[src/rtl/alu16_seq_pkg.sv]
// Shared opcodes, flag indices and state encodings for the 16-bit ALU sequencer.
// Build option ALU16_SEQ_FAST_INCDEC_EN is consumed in alu16_seq.sv.
package alu16_seq_pkg;

  localparam logic [4:0] ALU_ADD   = 5'd0;
  localparam logic [4:0] ALU_ADC   = 5'd1;
  localparam logic [4:0] ALU_PASS0 = 5'd16;

  localparam logic ALU_SIZE_8  = 1'b0;
  localparam logic ALU_SIZE_16 = 1'b1;

  // Flag vectors are packed ZNHC, MSB first.
  localparam int unsigned F_Z = 3;
  localparam int unsigned F_N = 2;
  localparam int unsigned F_H = 1;
  localparam int unsigned F_C = 0;

  typedef enum logic [1:0] {
    OP16_ADD   = 2'd0,
    OP16_INC   = 2'd1,
    OP16_DEC   = 2'd2,
    OP16_ADDSP = 2'd3
  } op16_e;

  typedef enum logic [1:0] {
    S16_IDLE = 2'd0,
    S16_LOW  = 2'd1,
    S16_HIGH = 2'd2,
    S16_DONE = 2'd3
  } state16_e;

  // Second operand as {b_hi, b_lo}; INC/DEC become +1 / +(-1) through the adder.
  function automatic logic [15:0] b_operand(op16_e op, logic [15:0] b);
    case (op)
      OP16_ADD:   return b;
      OP16_INC:   return 16'h0001;
      OP16_DEC:   return 16'hFFFF;
      OP16_ADDSP: return {{8{b[7]}}, b[7:0]};
      default:    return b;
    endcase
  endfunction

endpackage

[src/rtl/alu16_seq_if.sv]
// Bus between control unit / 8-bit ALU (master) and the 16-bit sequencer (slave).
interface alu16_seq_if;
  logic        start;
  logic [1:0]  op16;
  logic [15:0] a_in;
  logic [15:0] b_in;
  logic [3:0]  flags_in;
  logic        busy;
  logic        done;
  logic [15:0] result;
  logic [3:0]  flags_out;
  logic [4:0]  alu_op;
  logic [7:0]  alu_data0;
  logic [7:0]  alu_data1;
  logic [3:0]  alu_flags;
  logic        alu_size;
  logic [7:0]  alu_res;
  logic [3:0]  alu_res_flags;

  modport master (
    output start, op16, a_in, b_in, flags_in, alu_res, alu_res_flags,
    input  busy, done, result, flags_out,
           alu_op, alu_data0, alu_data1, alu_flags, alu_size
  );

  modport slave (
    input  start, op16, a_in, b_in, flags_in, alu_res, alu_res_flags,
    output busy, done, result, flags_out,
           alu_op, alu_data0, alu_data1, alu_flags, alu_size
  );
endinterface

[src/rtl/alu16_seq.sv]
// Game Boy 16-bit arithmetic as two 8-bit ALU passes (ADD low, ADC high).
// Define ALU16_SEQ_FAST_INCDEC_EN to run INC/DEC on a local adder in one cycle.
module alu16_seq
  import alu16_seq_pkg::*;
(
  input  logic       clock,
  input  logic       reset_n,
  alu16_seq_if.slave bus
);

  state16_e    state_q;
  op16_e       op_q;
  logic [15:0] a_q;
  logic [15:0] b_q;
  logic [3:0]  fl_q;
  logic [7:0]  res_lo_q;
  logic        c_lo_q;
  logic        h_lo_q;
  logic [15:0] result_q;
  logic [3:0]  flags_q;
  logic        busy_q;
  logic        done_q;

  op16_e       op_d;
  logic [15:0] b_d;
  logic [3:0]  flags_d;

  logic [4:0]  alu_op;
  logic [7:0]  alu_data0;
  logic [7:0]  alu_data1;
  logic [3:0]  alu_flags;
  logic        alu_size;

  logic        unused_res_flags;

  assign op_d = op16_e'(bus.op16);
  assign b_d  = b_operand(op_d, bus.b_in);
  assign unused_res_flags = ^{bus.alu_res_flags[F_Z], bus.alu_res_flags[F_N]};

  // Final flags, selected as the high-byte result is captured.
  always_comb begin
    flags_d = fl_q;
    case (op_q)
      OP16_ADD:   flags_d = {fl_q[F_Z], 1'b0, bus.alu_res_flags[F_H], bus.alu_res_flags[F_C]};
      OP16_ADDSP: flags_d = {1'b0, 1'b0, h_lo_q, c_lo_q};
      default:    flags_d = fl_q;
    endcase
  end

  always_ff @(posedge clock or negedge reset_n) begin
    if (!reset_n) begin
      state_q  <= S16_IDLE;
      op_q     <= OP16_ADD;
      a_q      <= '0;
      b_q      <= '0;
      fl_q     <= '0;
      res_lo_q <= '0;
      c_lo_q   <= 1'b0;
      h_lo_q   <= 1'b0;
      result_q <= '0;
      flags_q  <= '0;
      busy_q   <= 1'b0;
      done_q   <= 1'b0;
    end else begin
      done_q <= 1'b0;
      case (state_q)
        S16_IDLE: begin
          if (bus.start) begin
            op_q   <= op_d;
            a_q    <= bus.a_in;
            b_q    <= b_d;
            fl_q   <= bus.flags_in;
            busy_q <= 1'b1;
`ifdef ALU16_SEQ_FAST_INCDEC_EN
            if (op_d == OP16_INC || op_d == OP16_DEC) begin
              result_q <= (op_d == OP16_INC) ? bus.a_in + 16'd1 : bus.a_in - 16'd1;
              flags_q  <= bus.flags_in;
              done_q   <= 1'b1;
              state_q  <= S16_DONE;
            end else begin
              state_q <= S16_LOW;
            end
`else
            state_q <= S16_LOW;
`endif
          end
        end
        S16_LOW: begin
          res_lo_q <= bus.alu_res;
          c_lo_q   <= bus.alu_res_flags[F_C];
          h_lo_q   <= bus.alu_res_flags[F_H];
          state_q  <= S16_HIGH;
        end
        S16_HIGH: begin
          result_q <= {bus.alu_res, res_lo_q};
          flags_q  <= flags_d;
          done_q   <= 1'b1;
          state_q  <= S16_DONE;
        end
        S16_DONE: begin
          busy_q  <= 1'b0;
          state_q <= S16_IDLE;
        end
        default: state_q <= S16_IDLE;
      endcase
    end
  end

  // ALU drive is a pure decode of the current pass; idle passes flags through.
  always_comb begin
    alu_op    = ALU_PASS0;
    alu_data0 = '0;
    alu_data1 = '0;
    alu_flags = bus.flags_in;
    alu_size  = ALU_SIZE_8;
    case (state_q)
      S16_LOW: begin
        alu_op    = ALU_ADD;
        alu_data1 = a_q[7:0];
        alu_data0 = b_q[7:0];
        alu_flags = fl_q;
        alu_size  = ALU_SIZE_16;
      end
      S16_HIGH: begin
        alu_op    = ALU_ADC;
        alu_data1 = a_q[15:8];
        alu_data0 = b_q[15:8];
        alu_flags = {fl_q[F_Z], 1'b0, 1'b0, c_lo_q};
        alu_size  = ALU_SIZE_16;
      end
      default: ;
    endcase
  end

  assign bus.busy      = busy_q;
  assign bus.done      = done_q;
  assign bus.result    = result_q;
  assign bus.flags_out = flags_q;
  assign bus.alu_op    = alu_op;
  assign bus.alu_data0 = alu_data0;
  assign bus.alu_data1 = alu_data1;
  assign bus.alu_flags = alu_flags;
  assign bus.alu_size  = alu_size;

endmodule

[src/flat_wrapper.sv]
// flat-port wrapper written by rule: the top's interface ports become plain ports
module alu16_seq_flat import alu16_seq_pkg::*;
  (clock, reset_n, bus_start, bus_op16, bus_a_in, bus_b_in, bus_flags_in, bus_alu_res, bus_alu_res_flags, bus_busy, bus_done, bus_result, bus_flags_out, bus_alu_op, bus_alu_data0, bus_alu_data1, bus_alu_flags, bus_alu_size);
  alu16_seq_if bus_i ();
  input  logic clock;
  input  logic reset_n;
  input wire logic [$bits(bus_i.start)-1:0] bus_start;
  input wire logic [$bits(bus_i.op16)-1:0] bus_op16;
  input wire logic [$bits(bus_i.a_in)-1:0] bus_a_in;
  input wire logic [$bits(bus_i.b_in)-1:0] bus_b_in;
  input wire logic [$bits(bus_i.flags_in)-1:0] bus_flags_in;
  input wire logic [$bits(bus_i.alu_res)-1:0] bus_alu_res;
  input wire logic [$bits(bus_i.alu_res_flags)-1:0] bus_alu_res_flags;
  output wire logic [$bits(bus_i.busy)-1:0] bus_busy;
  output wire logic [$bits(bus_i.done)-1:0] bus_done;
  output wire logic [$bits(bus_i.result)-1:0] bus_result;
  output wire logic [$bits(bus_i.flags_out)-1:0] bus_flags_out;
  output wire logic [$bits(bus_i.alu_op)-1:0] bus_alu_op;
  output wire logic [$bits(bus_i.alu_data0)-1:0] bus_alu_data0;
  output wire logic [$bits(bus_i.alu_data1)-1:0] bus_alu_data1;
  output wire logic [$bits(bus_i.alu_flags)-1:0] bus_alu_flags;
  output wire logic [$bits(bus_i.alu_size)-1:0] bus_alu_size;
  assign bus_i.start = bus_start;
  assign bus_i.op16 = bus_op16;
  assign bus_i.a_in = bus_a_in;
  assign bus_i.b_in = bus_b_in;
  assign bus_i.flags_in = bus_flags_in;
  assign bus_i.alu_res = bus_alu_res;
  assign bus_i.alu_res_flags = bus_alu_res_flags;
  assign bus_busy = bus_i.busy;
  assign bus_done = bus_i.done;
  assign bus_result = bus_i.result;
  assign bus_flags_out = bus_i.flags_out;
  assign bus_alu_op = bus_i.alu_op;
  assign bus_alu_data0 = bus_i.alu_data0;
  assign bus_alu_data1 = bus_i.alu_data1;
  assign bus_alu_flags = bus_i.alu_flags;
  assign bus_alu_size = bus_i.alu_size;
  alu16_seq u_core (.clock(clock), .reset_n(reset_n), .bus(bus_i));
endmodule
[config.mk]
export PLATFORM = ihp-sg13g2
export DESIGN_NAME = alu16_seq_flat
export DESIGN_NICKNAME = d
export VERILOG_FILES = /design/src/rtl/alu16_seq_pkg.sv /design/src/rtl/alu16_seq_if.sv /design/src/rtl/alu16_seq.sv /design/src/flat_wrapper.sv
export SDC_FILE = /design/constraint.sdc
export NUM_CORES = 1
export LEC_CHECK = 0
export BUFFER_PORTS_ARGS = -buffer_cell sg13g2_buf_4
export CORE_MARGIN = 30
export CORE_UTILIZATION = 32
export CTS_CLUSTER_DIAMETER = 30
export DETAILED_ROUTE_END_ITERATION = 10
export HOLD_SLACK_MARGIN = 0.12
export PLACE_DENSITY = 0.59
export RECOVER_POWER = 25
export SLEW_MARGIN = 10
export SYNTH_ARGS = -nofsm -noshare
export SYNTH_HDL_FRONTEND = slang
export SYNTH_SLANG_ARGS = --single-unit
[constraint.sdc]
create_clock -name clock -period 1.65 [get_ports clock]
set_clock_uncertainty 0.2 [all_clocks]
set_input_delay 0 -clock clock [delete_from_list [all_inputs] [get_ports clock]]
set_output_delay 0 -clock clock [all_outputs]
set_load 0.05 [all_outputs]
* Word level (Yosys, flattened, before mapping)
Index checks and enable logic that the tools add are counted.
** Cells by class
- $add $sub $neg :: 0
- Multipliers :: 0
- Div/mod/pow operators :: 0
- Magnitude comparators :: 0
- Equality and inequality tests :: 8
- Shifts and indexed selects :: 0
- Muxes and demuxes :: 12
- Bitwise logic cells :: 0
- Reductions and logical operators :: 7
** Operators by type and width (count)
- 16-bit case mux with 4 select lines :: 1
- 8-bit case mux with 2 select lines :: 2
- 4-bit case mux with 2 select lines :: 2
- 2-bit equality test (second input constant) :: 5
- 5-bit case mux with 2 select lines :: 1
- 2-bit case mux with 4 select lines :: 1
- 2-bit logical NOT :: 3
- 2-bit by 1-bit equality test with 1-bit output (second input constant) :: 2
- 2-bit AND reduction :: 2
- 1-bit 2-to-1 mux :: 3
- 2-bit 2-to-1 mux :: 1
- 2-bit inequality test (second input constant) :: 1
- 1-bit case mux with 2 select lines :: 1
- 2-bit nonzero test :: 1
- 2-bit OR reduction :: 1
** Storage, ports and cells
- Register bits :: 72
- Bits in latches :: 0
- Bits in writable memories :: 0
- Memory bits (read-only) :: 0
- Input bits :: 53
- Output and inout bits :: 48
- Word-level logic and storage cells :: 39
- Memories kept :: 0

* Depth between registers and ports, before layout
Gate-level depths: netlist of run 1.
- Depth after elaboration :: 3
- Depth in mapped cells :: 6
- Gate-level depth less buffers :: 4

* Worst setup path before layout of run 1
OpenSTA, ideal clock, no wires.
- Kind :: reg-to-output
- Start point :: register u_core.state_q[1]
- End point :: output bus_alu_flags[3]
- Data arrival time :: 1079 ps
- Required time :: 1450 ps
- Path slack :: 371 ps
- Stages on the path, launching flop included :: 7
- Buffers on the path :: 2
- Cell sequence :: dfrbpq_1 -> buf_8 -> nor2b_2 -> buf_8 -> or2_2 -> inv_2 -> mux2_1
** Between the ends
- Longest elaborated chain between the ends :: 2
- Elaborated cells on any way between the ends :: 3
- Those cells by class :: eq/ne: 2; mux: 1
** RTL lines
- start: declaration :: RTL line alu16_seq.sv:11 : state16_e state_q;
- start signal: assignment :: RTL line alu16_seq.sv:52 : state_q <= S16_IDLE;
- start signal: assignment :: RTL line alu16_seq.sv:84 : state_q <= S16_LOW;
- start signal: assignment :: RTL line alu16_seq.sv:92 : state_q <= S16_HIGH;
- 2-bit equality test / 2-bit by 1-bit equality test with 1-bit output (equally long branches) :: RTL line alu16_seq.sv:116 : case (state_q)
- 4-bit case mux with 2 select lines * :: RTL line alu16_seq.sv:116
- end: declaration :: RTL line flat_wrapper.sv:21 : output wire logic [$bits(bus_i.alu_flags)-1:0] bus_alu_flags;
Every way passes the cells marked *; elsewhere a longest branch is shown, timed or not.

* Worst setup path after layout of run 1
- Start point :: input bus_op16[0]
- End point :: register u_core.b_q[6]
** Between the ends
- Longest elaborated chain between the ends :: 2
- Elaborated cells on any way between the ends :: 5
- Those cells by class :: eq/ne: 3; mux: 1; reduce/logical: 1
** RTL lines
- start: declaration :: RTL line flat_wrapper.sv:8 : input wire logic [$bits(bus_i.op16)-1:0] bus_op16;
- 2-bit equality test, or another cell as far along
- 16-bit case mux with 4 select lines * :: RTL line alu16_seq_pkg.sv:34 : case (op)
- end signal: assignment :: RTL line alu16_seq.sv:55 : b_q <= '0;
- end signal: assignment :: RTL line alu16_seq.sv:71 : b_q <= b_d;
- end: declaration :: RTL line alu16_seq.sv:14 : logic [15:0] b_q;
Marked as above.
A chain may end at the register's enable or synchronous reset.

==> results.ini, run 1 <==
[finish]
multi_input_area_mm2 = 0.002094
fillers = 975
final-seq-area_mm2 = 0.003527
finalNetCount = 594
drive_gt1_frac = 0.2157
fin_cells = 547
final_common_cell = dlygate4sd3_1
final_cell_mix = dlygate4sd3_1, buf_4, dfrbpq_1, mux2_1, buf_1
diodes = 0
area_delta_synth_final_pct = 64.44

[sta]
finalSetupViolations = 0
slew-limit-headroom = 0.9062
fin_crit_sh = 0.9580
max_freq_ghz = 0.6326
fin_setup_tns_ps = 0
worst_pin_slew_ps = 235.2
fin_crit_ps = 1581
hold_viol_final = 0
drv_fanout = 1
rsz0062_at_grt = false
drv_slew = 0
layout_setup_ws_ps = 69.25

[critical_path]
reg2reg_to = u_core.a_q[3]
crit_top_cell = dlygate4sd3_1
critPathMaxStageDelay_ps = 390
crit_family = buffers and inverters
crit_end = u_core.b_q[6]
critPathLaunch = bus_op16[0]
r2r_start = u_core.state_q[0]
criticalPathCategory = primary input to flop
worstSetupEndpointType = flop
worst-path-buf-inv = 5
rrSetupSlack_ps = 100
worstPathArrival_ps = 1590
crit_path_cell_trace = buf_4 > dlygate4sd3_1 > buf_1 > nor2b_1 > dlygate4sd3_1 > a21oi_1 > dlygate4sd3_1 > mux2_1
cpMaxStageDelayCell = dlygate4sd3_1
critPathMaxFanout = 8
reg2reg_depth = 5
crit_cells = 8
required_ps = 1660
start_kind = primary input

[placement]
dp_worst_setup_slack_ps = 382.3
dp_cells = 390
post-dp-hpwl_um = 10320
io_buffers = 95
gp_congestion = 0.5306

[floorplanning]
fp-row-count = 36
die_area_mm2 = 0.03906
die_y_um = 197.6
start_util = 0.3245
die_x_um = 197.6
ios = 101
core_area_mm2 = 0.01868
well_tap_count = 0

[power]
power_density_mw_per_mm2 = 892.3
p_leak_nw = 650.1
p_sw_frac = 0.3061
p_seq_frac = 0.438
combinationalPowerShare = 0.425
power.share.clock = 0.137
p_int_mw = 6.172
ir_drop_mv = 6.811
p_sw_mw = 2.723

[route]
drt-metal2-wl_um = 8136
drc_errors = 0
wl_metal4_um = 253
wire_per_inst_um = 26.43
drt-total-wl_um = 14460
metal3_length_um = 6069
dr.first_iter.drc_count = 107
num_vias = 2818
drt_pass1_iterations = 4
antenna_left = 0
highest_layer = Metal4
vias_per_cell = 5.152

[yosys]
ys_seq_area_frac = 0.5819
syn_avg_cell_area_um2 = 22.29
yosys_warnings = 1
postSynthCellCount = 272
ys_seq_elements = 72
synth_area_mm2 = 0.006062
synth_cell_type_count = 23

[cts]
clock_path_buffers = 2
htree_levels = 4
cts_root_buf = buf_4
cts.clk_slew.worst_paths_ps = 30
clk_latency_ps = 330
cts_made_buffers = 17
clkSinkCount = 72
tritoncts = done

[grt]
track_usage = 0.05046
grt.overflow.total = 0
grt_pass1_vias = 3040
grt_antenna_before_repair = 0
grt_max_degree = 17
grt_first_pass_wirelength_um = 21880

[run]
cap_violations = 0

[status]
status = finished with violations
violations = fanout limit

[min_path]
min_path_type = primary input to flop

==> power groups by stage <==
stage / clock network [mW] / registers (mW) / logic [mW]
2_1_floorplan: 0 / 4.24 / 2.06
3_5_place_dp: 0 / 3.92 / 3.45
5_1_grt: 1.32 / 3.97 / 4.04
4_1_cts: 1.25 / 3.90 / 3.78
6_report: 1.22 / 3.89 / 3.78
3_3_place_gp: 0 / 3.91 / 3.43
==> layout make-up <==
cell class	count	area share
Timing Repair Buffer	268	0.3775
Sequential cell	72	0.3538
Multi-Input combinational cell	156	0.2100
Clock buffer	17	0.03932
Inverter	23	0.01274
Clock inverter	8	0.004368
Tie cell	3	0.002184
==> routing by layer <==
| metal | GRT usage | vias up |
|---|---|---|
| Metal3 | 0.08069 | 36 |
| Metal5 | 0 | - |
| Metal1 | - | 1532 |
| Metal2 | 0.1261 | 1250 |
| Metal4 | 0 | 0 |
==> worst min-delay path by stage <==
stage,from,end,slack [ps],depth (start not counted)
3_3_place_gp,bus_a_in[4],u_core.a_q[4],-3,2
6_report,bus_op16[0],u_core.b_q[15],70,6
5_1_grt,bus_op16[0],u_core.b_q[15],100,6
3_5_place_dp,bus_a_in[12],u_core.a_q[12],-5,2
2_1_floorplan,reset_n,u_core.a_q[0],-100,0
4_1_cts,bus_b_in[8],u_core.b_q[8],-250,4
==> cells in the mapped netlist (all sizes together) <==
| cell type | count | area [µm²] |
|---|---|---|
| nand2b | 20 | 181.4 |
| nand3 | 1 | 9.072 |
| buf | 20 | 306.6 |
| tielo | 1 | 7.258 |
| or3 | 2 | 25.40 |
| inv | 23 | 127.0 |
| nand2 | 3 | 21.77 |
| o21ai | 10 | 90.72 |
| or2 | 2 | 19.96 |
| nor2b | 9 | 92.53 |
| dfrbpq | 72 | 3527 |
| a21oi | 18 | 163.3 |
| a22oi | 18 | 195.3 |
| mux2 | 68 | 1234 |
| nor3 | 1 | 16.33 |
| nor2 | 2 | 14.52 |
| xnor2 | 2 | 29.03 |
==> stage by stage <==
step	power (mW)	utilization	instance area [µm²]	hold WS [ps]
3_3_place_gp	7.339	0.3989	7452	-3.041
4_1_cts	8.928	0.5114	9553	-245.8
6_report	8.895	0.5336	9968	69.52
5_1_grt	9.336	0.5336	9968	98.02
2_1_floorplan	6.299	-	6076	-103.0
3_5_place_dp	7.372	0.3989	7452	-4.858
==> worst reg2reg max path: stages, from the launching register on <==
cell and delay [ps]:
dfrbpq_1 230, nor3_2 120, buf_2 160, buf_1 160, mux2_1 190, dlygate4sd3_1 380
==> sequential cells by signal, indices dropped and copies added (netlist names), 2 cells and up <==
name	cells
u_core.fl_q	4
u_core.op_q	2
u_core.a_q	16
u_core.bus.result	16
u_core.res_lo_q	8
u_core.state_q	2
u_core.bus.flags_out	4
u_core.b_q	16
==> repair_timing <==
item                       4_1_cts  5_1_grt
setup buffers                    0        4
gates resized for setup          0        3
hold endpoints to repair       109       13
hold buffers                   102       26
setup endpoints to repair        0       19
==> cells by family after synthesis <==
logic type / count (synthesis) / share of synthesized area
and+or+nand+nor: 40 / 0.06286
DFF: 72 / 0.5819
muxes: 68 / 0.2036
AOI/OAI and AO/OA: 46 / 0.07413
other: 1 / 0.001197
xor gates and xnor gates: 2 / 0.004790
buffers and inverters: 43 / 0.07154
No activity file was read; power rests on OpenSTA's default activity.
==> run 2, diff against run 1 <==
- BUFFER_PORTS_ARGS: -buffer_cell sg13g2_buf_4 -> -buffer_cell sg13g2_buf_2
- CORE_ASPECT_RATIO: default -> 1.25
- PLACE_DENSITY: 0.59 -> default
- PLACE_DENSITY_LB_ADDON: default -> 0.15
==> run 2 against run 1 <==
Against the previous run: critical path type is now flop to flop; total power is 7.3% higher; flip-flop and latch count stayed put; core utilization is 0.24 points lower; count of clock-buffer cells in the layout stayed put; sequential share of layout area is 0.50 points higher; critical path depth is 3 lower; the run still ends with fanout limit unresolved; sequential power hardly changed.
==> results.ini, run 2 (same netlist as run 1, synthesis figures left out) <==
[grt]
track_usage = 0.04994
grt_max_degree = 17
grt_antenna_before_repair = 0
grt_first_pass_wirelength_um = 21310
grt.overflow.total = 0
grt_pass1_vias = 3015

[min_path]
min_path_type = primary input to flop
hold_path.startpoint = bus_op16[0]

[finish]
fin_cells = 542
area_delta_synth_final_pct = 62.17
final_common_cell = dlygate4sd3_1
fillers = 1007
final_cell_mix = dlygate4sd3_1, buf_2, dfrbpq_1, mux2_1, buf_1
finalNetCount = 589
diodes = 0
drive_gt1_frac = 0.2214

[power]
power_density_mw_per_mm2 = 971.0
ir_drop_mv = 17.17
power.total_mw = 9.545
p_leak_nw = 638.9

[critical_path]
worstSetupEndpointType = flop
r2r_start = u_core.state_q[1]
criticalPathCategory = flop to flop
worst-path-buf-inv = 3
required_ps = 1620
crit_family = buffers and inverters
critPathLaunch = u_core.state_q[1]
crit_path_cell_trace = nor2b_2 > buf_8 > buf_2 > mux2_1 > dlygate4sd3_1
worstPathArrival_ps = 1550
critPathMaxStageDelay_ps = 370
critPathMaxFanout = 8
cpMaxStageDelayCell = dlygate4sd3_1
start_kind = flop

[placement]
dp_worst_setup_slack_ps = 269.7
io_buffers = 95
gp_congestion = 0.5292
dp_cells = 387
post-dp-hpwl_um = 10120

[route]
num_vias = 2759
antenna_left = 0
vias_per_cell = 5.090
dr.first_iter.drc_count = 101
drt_pass1_iterations = 4
drc_errors = 0
drt-total-wl_um = 14380
wire_per_inst_um = 26.53

[cts]
clk_latency_ps = 300
clock_path_buffers = 2
cts.clk_slew.worst_paths_ps = 30
htree_levels = 4
cts_root_buf = buf_8
cts_made_buffers = 17
clkSinkCount = 72
tritoncts = done

[sta]
hold_viol_final = 0
fin_setup_tns_ps = 0
finalSetupViolations = 0
fin_crit_ps = 1578
slew-limit-headroom = 0.8335
worst_pin_slew_ps = 417.4
fin_crit_sh = 0.9563
drv_fanout = 1
layout_setup_ws_ps = 72.06
drv_slew = 0
rsz0062_at_grt = false
hold_slack_ps = 72.90
max_freq_ghz = 0.6337

[floorplanning]
core_area_mm2 = 0.01851
die_x_um = 183.1
ios = 101
die_y_um = 213.9
die_area_mm2 = 0.03916
start_util = 0.3275
fp-row-count = 40
well_tap_count = 0

[status]
violations = fanout limit
status = finished with violations

[run]
cap_violations = 0

-- run 2: area by class of cell --
type	count	area, µm²	share of cell area
multi-input combinational	156	2094	0.2130
inverter	23	127.0	0.01292
tie	3	21.77	0.002215
sequential	72	3527	0.3588
timing repair buffer	263	3268	0.3324
clock buffer	17	749.3	0.07623
clock inverter	8	43.55	0.004430
-- run 2: through the flow --
stage                 util  cell area (µm²)
CTS                 0.5103             9444
detailed placement  0.3765             6967
global route        0.5312             9830
finish              0.5312             9830
floorplan                -             6076
global placement    0.3765             6967
-- run 2: final timing paths --
| path | to | slack [ps] | depth (start not counted) |
|---|---|---|---|
| max | u_core.bus.result[8] | 70 | 5 |
| min | u_core.b_q[7] | 70 | 5 |
| max reg2reg | u_core.bus.result[8] | 70 | 5 |
| min reg2reg | u_core.bus.flags_out[3] | 110 | 2 |
| max in group asynchronous | u_core.bus.result[2] | 650 | 4 |
| min in group asynchronous | u_core.a_q[11] | 300 | 3 |
-- run 2: tightest hold or removal path: cells and delay by family --
| family | cells | cell delay, ps |
|---|---|---|
| muxes | 1 | 100 |
| and+or+nand+nor | 1 | 90 |
| AOI/OAI and AO/OA | 1 | 90 |
| buffers and inverters | 2 | 220 |
-- run 2: routing by layer --
layer,global-route usage,vias up,wire (µm)
Metal1,-,1524,-
Metal5,0,-,0
Metal4,0,0,42
Metal2,0.1208,1219,7837
Metal3,0.08310,16,6499
-- run 2: what timing repair did --
| item | in CTS | in global routing |
|---|---|---|
| setup buffers | 0 | 4 |
| hold buffers | 103 | 23 |
| endpoints found under the setup margin | 3 | 6 |
| gates resized for setup | 1 | 1 |
| endpoints found under the hold margin | 113 | 13 |
-- run 2: report_power, final --
part           internal [mW]  switching, mW
Combinational           1.67           1.92
Sequential              3.57          0.314
Clock                   1.46          0.607
==> run 3, diff against run 2 <==
- REMOVE_ABC_BUFFERS: default -> 1
==> run 3 against run 2 <==
Against the previous run: the run still ends with fanout limit unresolved; maximum frequency rose by 5.0%; sequential power barely moved; combinational power barely moved; non-clock buffer count fell by 5; via count fell by 1.5%; count of clock-buffer cells in the layout did not move; total power fell by 0.49%; first-iteration DRC count fell by 12%; largest power group unchanged; highest routed layer unchanged.
==> results.ini, run 3 (same netlist as run 1, synthesis figures left out) <==
[status]
status = finished with violations
violations = fanout limit

[floorplanning]
ios = 101
well_tap_count = 0
die_area_mm2 = 0.03916
die_y_um = 213.9
start_util = 0.3275
die_x_um = 183.1
fp-row-count = 40
core_area_mm2 = 0.01851

[finish]
final_area_mm2 = 0.009736
diodes = 0
drive_gt1_frac = 0.1993
fillers = 1017
area_delta_synth_final_pct = 60.61
finalNetCount = 584
final_cell_mix = dlygate4sd3_1, buf_2, dfrbpq_1, mux2_1, buf_1
utilization = 0.5261
fin_cells = 537
final-seq-area_mm2 = 0.003527
multi_input_area_mm2 = 0.002094
final_common_cell = dlygate4sd3_1

[cts]
cts.clk_slew.worst_paths_ps = 30
clkSinkCount = 72
clock_path_buffers = 2
cts-resized-gates = 0
tritoncts = done
clk_latency_ps = 290
htree_levels = 4
cts_made_buffers = 17
cts_root_buf = buf_8

[critical_path]
reg2reg_depth = 4
start_kind = flop
crit_path_cell_trace = nor3_2 > buf_8 > mux2_1 > dlygate4sd3_1
critPathLaunch = u_core.state_q[0]
crit_end = u_core.a_q[13]
critPathMaxFanout = 7
worstSetupEndpointType = flop
critPathMaxStageDelay_ps = 370
cpMaxStageDelayCell = dlygate4sd3_1
reg2reg_to = u_core.a_q[13]
crit_family = buffers and inverters
rrSetupSlack_ps = 150
required_ps = 1630
crit_cells = 4
worstPathArrival_ps = 1480
criticalPathCategory = flop to flop
r2r_start = u_core.state_q[0]
worst-path-buf-inv = 2

[sta]
fin_crit_ps = 1503
drv_slew = 0
drv_fanout = 1
fin_setup_tns_ps = 0
worst_pin_slew_ps = 273.3
hold_viol_final = 0
rsz0062_at_grt = false
fin_crit_sh = 0.9111
max_freq_ghz = 0.6652
slew-limit-headroom = 0.8910
finalSetupViolations = 0

[power]
p_seq_frac = 0.408
p_sw_frac = 0.2967
p_sw_mw = 2.818
power_density_mw_per_mm2 = 975.6
p_leak_nw = 642.9
combinationalPowerShare = 0.375
power.share.clock = 0.217
power.total_mw = 9.498
p_int_mw = 6.680
ir_drop_mv = 15.46

[grt]
grt.overflow.total = 0
grt_first_pass_wirelength_um = 21050
grt_pass1_vias = 2955
grt_max_degree = 17
grt_antenna_before_repair = 0
track_usage = 0.04916

[route]
drc_errors = 0
dr.first_iter.drc_count = 89
antenna_left = 0
metal3_length_um = 5666
drt_pass1_iterations = 4
wire_per_inst_um = 26.29
wl_metal4_um = 127
drt-total-wl_um = 14120
vias_per_cell = 5.061
num_vias = 2718
drt-metal2-wl_um = 8326

[placement]
io_buffers = 95
dp_cells = 391
post-dp-hpwl_um = 10420
gp_congestion = 0.5229
placed_cell_area_mm2 = 0.007020

[min_path]
hold_depth = 5
min_path_type = primary input to flop

[run]
cap_violations = 0

run 3: per-layer routing:
metal   share of wire  GRT usage  vias up
Metal5              0          0        -
Metal4         0.0090          0        0
Metal3           0.40    0.07191       21
Metal2           0.59     0.1317     1185
Metal1              -          -     1512
run 3: what timing repair did:
action | in CTS | in global routing
hold endpoints to repair | 96 | 9
setup buffers | 0 | 3
hold buffers | 102 | 16
endpoints found under the setup margin | 0 | 14
run 3: how the worst min path moves through the flow:
stage,startpoint,to,slack (ps)
after floorplan,reset_n,u_core.a_q[0],-100
after global placement,bus_a_in[9],u_core.a_q[9],-9
after detailed placement,bus_a_in[9],u_core.a_q[9],-9
after CTS,bus_b_in[8],u_core.b_q[8],-210
after global routing,u_core.h_lo_q,u_core.h_lo_q,120
final,bus_op16[0],u_core.b_q[11],60
run 3: final cells by class:
cell class              instances  share of cell area
clock buffers                  17             0.07697
clock inverters                 8            0.004473
inverters                      23             0.01305
multi-input cells             156              0.2151
flip-flops and latches         72              0.3623
tie cells                       3            0.002236
repair buffers                258              0.3259
run 3: metrics by stage:
step | hold slack (ps) | worst slack, ps
2_1_floorplan | -103.0 | -380.1
3_3_place_gp | -8.826 | 335.3
3_5_place_dp | -9.462 | 295.4
4_1_cts | -205.1 | 14.05
5_1_grt | 123.8 | 76.54
6_report | 57.14 | 146.6
run 3: power by group through the flow:
stage / clock [mW] / sequential, mW / combinational [mW]
final: 2.06 / 3.88 / 3.56
after global routing: 2.18 / 3.96 / 3.83
after CTS: 2.10 / 3.90 / 3.59
after detailed placement: 0 / 3.92 / 3.25
after global placement: 0 / 3.90 / 3.24
after floorplan: 0 / 4.26 / 1.84
run 3: worst reg2reg max path: stages (launching register included):
cell and delay [ps]:
dfrbpq_1 220, nor3_2 270, buf_8 170, mux2_1 160, dlygate4sd3_1 370
